File: config.mk
export PLATFORM = ihp-sg13g2
export DESIGN_NAME = regfile_mp
export DESIGN_NICKNAME = d
export VERILOG_FILES = /design/src/rtl/regfile_pkg.sv /design/src/rtl/regfile_scoreboard.sv /design/src/rtl/regfile_mp.sv
export SDC_FILE = /design/constraint.sdc
export NUM_CORES = 2
export LEC_CHECK = 0
export ABC_AREA = 1
export BUFFER_PORTS_ARGS = -buffer_cell sg13g2_buf_2
export CAP_MARGIN = 20
export CORE_MARGIN = 20
export CORE_UTILIZATION = 30
export CTS_CLUSTER_DIAMETER = 30
export DETAILED_ROUTE_END_ITERATION = 8
export PLACE_DENSITY_LB_ADDON = 0.25
export SLEW_MARGIN = 20
export SYNTH_ARGS = -nofsm -noshare
export SYNTH_HDL_FRONTEND = slang
export SYNTH_SLANG_ARGS = --single-unit
File: constraint.sdc
create_clock -name clk -period 2 [get_ports clk]
set_input_delay 0.4 -clock clk [delete_from_list [all_inputs] [get_ports clk]]
set_output_delay 0.4 -clock clk [all_outputs]
set_load 0.05 [all_outputs]
File: src/rtl/regfile_pkg.sv
// regfile_pkg: shared defaults, register index type and zero-register constant
package regfile_pkg;
  localparam int XLEN_DEF = 32;
  localparam int NREG_DEF = 32;
  localparam int AW_DEF   = $clog2(NREG_DEF);
  typedef logic [AW_DEF-1:0] reg_idx_t;
  localparam reg_idx_t REG_ZERO = '0;
endpackage

File: src/rtl/regfile_scoreboard.sv
// regfile_scoreboard: per-register write-pending bits with issue-set / writeback-clear
module regfile_scoreboard
  import regfile_pkg::*;
#(
  parameter int NREG = NREG_DEF,
  parameter int NRD  = 2,
  localparam int AW  = $clog2(NREG)
) (
  input  logic              clk,
  input  logic              rst_n,
  input  logic              iss_valid,
  input  logic [AW-1:0]     iss_rd,
  input  logic              we,
  input  logic [AW-1:0]     wa,
  input  logic [NRD*AW-1:0] ra,
  output logic [NREG-1:0]   busy,
  output logic [NRD-1:0]    rd_busy_raw
);
  logic [NREG-1:0] busy_q, busy_d;
  // a new producer issued in the cycle the old one retires keeps the bit set
  always_comb begin
    busy_d = '0;
    for (int i = 1; i < NREG; i++)
      busy_d[i] = (iss_valid && iss_rd == AW'(i)) | (busy_q[i] & ~(we && wa == AW'(i)));
  end
  // busy vector register, cleared asynchronously
  always_ff @(posedge clk or negedge rst_n)
    if (!rst_n) busy_q <= '0;
    else busy_q <= busy_d;
  assign busy = busy_q;
  for (genvar p = 0; p < NRD; p++) begin : gen_port
    assign rd_busy_raw[p] = busy_q[ra[p*AW +: AW]];
  end
endmodule

File: src/rtl/regfile_mp.sv
// regfile_mp: multi-read-port register file with hardwired x0, write bypass and busy scoreboard
module regfile_mp
  import regfile_pkg::*;
#(
  parameter int XLEN   = XLEN_DEF,
  parameter int NREG   = NREG_DEF,
  parameter int NRD    = 2,
  parameter int BYPASS = 1,
  localparam int AW    = $clog2(NREG)
) (
  input  logic                clk,
  input  logic                rst_n,
  input  logic [NRD*AW-1:0]   ra,
  output logic [NRD*XLEN-1:0] rd,
  output logic [NRD-1:0]      rd_busy,
  input  logic                we,
  input  logic [AW-1:0]       wa,
  input  logic [XLEN-1:0]     wd,
  input  logic                iss_valid,
  input  logic [AW-1:0]       iss_rd,
  output logic [NREG-1:0]     busy
);
  logic [XLEN-1:0] mem_q [1:NREG-1];
  logic            wr_d;
  logic [NRD-1:0]  rd_busy_raw;
  assign wr_d = we && wa != AW'(REG_ZERO);
  // storage for x1..x(NREG-1); x0 has no flops
  always_ff @(posedge clk or negedge rst_n)
    if (!rst_n) for (int i = 1; i < NREG; i++) mem_q[i] <= '0;
    else if (wr_d) mem_q[wa] <= wd;
  regfile_scoreboard #(.NREG(NREG), .NRD(NRD)) u_sb (
    .clk         (clk),
    .rst_n       (rst_n),
    .iss_valid   (iss_valid),
    .iss_rd      (iss_rd),
    .we          (we),
    .wa          (wa),
    .ra          (ra),
    .busy        (busy),
    .rd_busy_raw (rd_busy_raw)
  );
  for (genvar p = 0; p < NRD; p++) begin : gen_rd
    logic [AW-1:0] a;
    logic          hit;
    assign a   = ra[p*AW +: AW];
    // the write is ignored during reset, so it must not leak through the bypass either
    assign hit = (BYPASS != 0) && rst_n && wr_d && wa == a;
    assign rd[p*XLEN +: XLEN] = a == AW'(REG_ZERO) ? '0 : hit ? wd : mem_q[a];
    assign rd_busy[p] = rd_busy_raw[p] & ~hit;
  end
endmodule
==> summary.md <==
| Metric | Value |
|---|---|
| Status | finished, violations left |
| Violated checks | fanout limit, setup timing |
| Initial antenna violation count | 4 |
| Vias in the first global route | 64,300 |
| Final setup violation count | 63 |
| Drt drc | 0 |
| Rows | 163 |
| Cell count after synthesis | 8,294 |
| Ys Warns | 1 |
| Post-route ant nets | 0 |
| Final count of pins violating max slew | 0 |
| GP Congestion | 0.519 |
| Setup Crit Path Kind | input pin to primary output |
| CP max stage cell | nand3_1 |
| Final Cell Area | 0.155 sq mm |
| Synth Register Bits | 1,023 |
| First-pass GRT wire length | 547 mm |
| Critical Path AT | 1770 ps |
| Starting density of the core | 30.3% |
| I/O pin total | 154 |
| Total track usage | 11.1% |
| DRT iter0 DRCs | 4,666 |
| Data required time of the critical path | 1600 ps |
| Drt wl/cell | 38.6 um |
| PortBufs | 152 |
| Gr ovfl total | 0 |
| Net Count, Synth | 8,350 |
| Commonest non-fill, non-tap cell in the layout | nand2_1 |
| Tcrit/Tclk final | 109% |
| Netlist cell types | 33 |
| Post-Syn Area | 0.116 sq mm |
| CTS max path bufs | 4 |
| Most frequent cells in the layout | nand2_1 (2,197), o21ai_1 (1,480), dfrbpq_1 (977) |
| Total Die Area | 0.439 sq mm |
| Dominant synthesized flop cell | dfrbpq_1 |
| Via density | 6.57 |
| Hpwl dp | 295 mm |
| P_leak | 15,700 nW |
| Area post-placement | 0.124 sq mm |
| Rel. slew slack | 82.0% |
| Worst hold path type | input pin to flip-flop |
| Worst Slack Setup Final | -173 ps |
| Max-cap violation count | 0 |
| CTS root buffer | buf_16 |
| Crit-path max cell delay | 240 ps |
| DR vias | 66,400 |
| Max-fanout violation count | 1 |
| Fmax | 460 MHz |
| Ant. Diodes | 0 |
| Proportion of layout cells with a drive suffix above 1 | 22.2% |
| Final Util | 40.4% |
| TritonCTS Sinks | 1,023 |
| Worst-Skew Late Latency | 440 ps |
| Area Overhead vs Synth | 33.3% |
| Tapcells | 0 |
| Crit end category | primary output |
| Worst-Margin Slew | 451 ps |
| Crit path time final | 2170 ps |
| Crit path cell chain | buf_16 > buf_16 > nor2_2 > buf_8 > buf_8 > nand3_1 > nand2_1 > a21oi_1 > nand2_1 > nand3_1 > nand3_1 > nand2_2 > buf_8 |
| CTS H-tree depth | 6 |
| Die width | 662 um |
| Die Span Y | 662 um |
| Core area | 0.383 sq mm |
| CTS tree | built |
| Final hold violations | 0 |
| Startpoint Class | input pin |
| Largest net degree at the start of global routing | 17 |
| Final Skew | 0 ps |
| Peak supply drop | 23,600 uV |
| CP max FO | 7 |
| NumNets Final | 9,946 |
| DRT Wirelength | 390 mm |
| Power Dens Cells | 565 mW/mm^2 |
| Drt pass-1 iters | 6 |
| Total CTS buffers | 396 |
| Post-synthesis sequential area ratio | 43.1% |
| Syn_area_per_cell | 14.0 sq um |
| RSZ-0062 raised after global routing | true |
| Clock-pin transition on the worst setup and hold timing paths | 20 ps |
[cell type report]
class / instances / area [sq um]
Sequential cell: 1023 / 50200
Fill cell: 23700 / 228000
Clock inverter: 157 / 1050
Tie cell: 1 / 7.26
Inverter: 504 / 3000
Timing Repair Buffer: 1958 / 29200
Multi-Input combinational cell: 6006 / 51800
Clock buffer: 458 / 19600
[through the flow]
stage	std cells	hold slack, ps	worst slack (ps)	total power [mW]	TNS (ps)
after global routing	10100	18.4	-272	89.7	-12440
after global placement	9336	278	-554	43.5	-33220
after floorplan	8294	267	106	40.1	0
after CTS	10100	45.6	-235	86.8	-9220
final	10100	199	-173	87.5	-4530
after detailed placement	9340	281	-548	43.7	-33890
[state kept, by name, indices dropped and copies added, names as in the netlist]
signal,count
mem_q,992
u_sb.busy,31
[worst max-delay path, delay by kind of cell]
kind                   cells  cell delay, ps
AOI/OAI and AO/OA          1              40
buffers and inverters      5             470
and+or+nand+nor            7             820
[cells in the mapped netlist, types with 40 or more instances]
library cell / count / share of area, %
nand2b_1: 192 / 1.5
a21oi_1: 612 / 4.8
buf_2: 102 / 0.80
buf_16: 43 / 1.7
buf_1: 111 / 0.69
nor2b_1: 41 / 0.32
buf_4: 265 / 3.3
nand3_1: 666 / 5.2
nand2_1: 2409 / 15
nand2_2: 53 / 0.50
nor3_1: 67 / 0.52
o21ai_1: 1480 / 12
inv_1: 490 / 2.3
a22oi_1: 40 / 0.37
buf_8: 239 / 4.9
dfrbpq_1: 1023 / 43
nor2_1: 323 / 2.0
[routing by layer]
layer	track usage, %	routed length [um]	vias up
Metal5	0.0752	1250	-
Metal4	0.581	22000	106
Metal3	19.5	186000	2793
Metal2	24.7	181000	32100
Metal1	-	-	31400
[power breakdown]
part           internal, mW  switching (mW)  total (mW)
combinational          4.38            5.86        10.2
sequential             32.8            2.00        34.8
clock                  31.6            10.9        42.5
total                  68.7            18.8        87.5
[cells by family (layout without fill, tap and decap cells)]
logic type	after synthesis	after routing	synth area share (%)
XOR/XNOR	10	10	0.125
buffers and inverters	1264	3077	13.8
AO/OA/AOI/OAI	2147	2147	16.9
AND/OR/NAND/NOR	3849	3849	26.1
flip-flops	1023	1023	43.1
other	1	1	0.00625
[path summary, 6_finish.rpt]
check | slack [ps] | cells after the start | end | from
max | -170 | 13 | rd[7] | ra[1]
min | 200 | 3 | mem_q[337] | wd[17]
max reg2reg | 1440 | 3 | mem_q[766] | mem_q[766]
min reg2reg | 280 | 2 | mem_q[202] | mem_q[202]
max in group asynchronous | 350 | 8 | mem_q[654] | rst_n
min in group asynchronous | 600 | 4 | mem_q[574] | rst_n
[repair_timing]
| item | in CTS | in global routing |
|---|---|---|
| endpoints found under the setup margin | 66 | 66 |
| endpoints found under the hold margin | 1 | 0 |
| pin swaps | 239 | 275 |
| gates resized for setup | 808 | 433 |
| hold buffers | 1 | 0 |
| setup buffers | 123 | 74 |
Note: power is estimated with default switching activity, not from simulation.
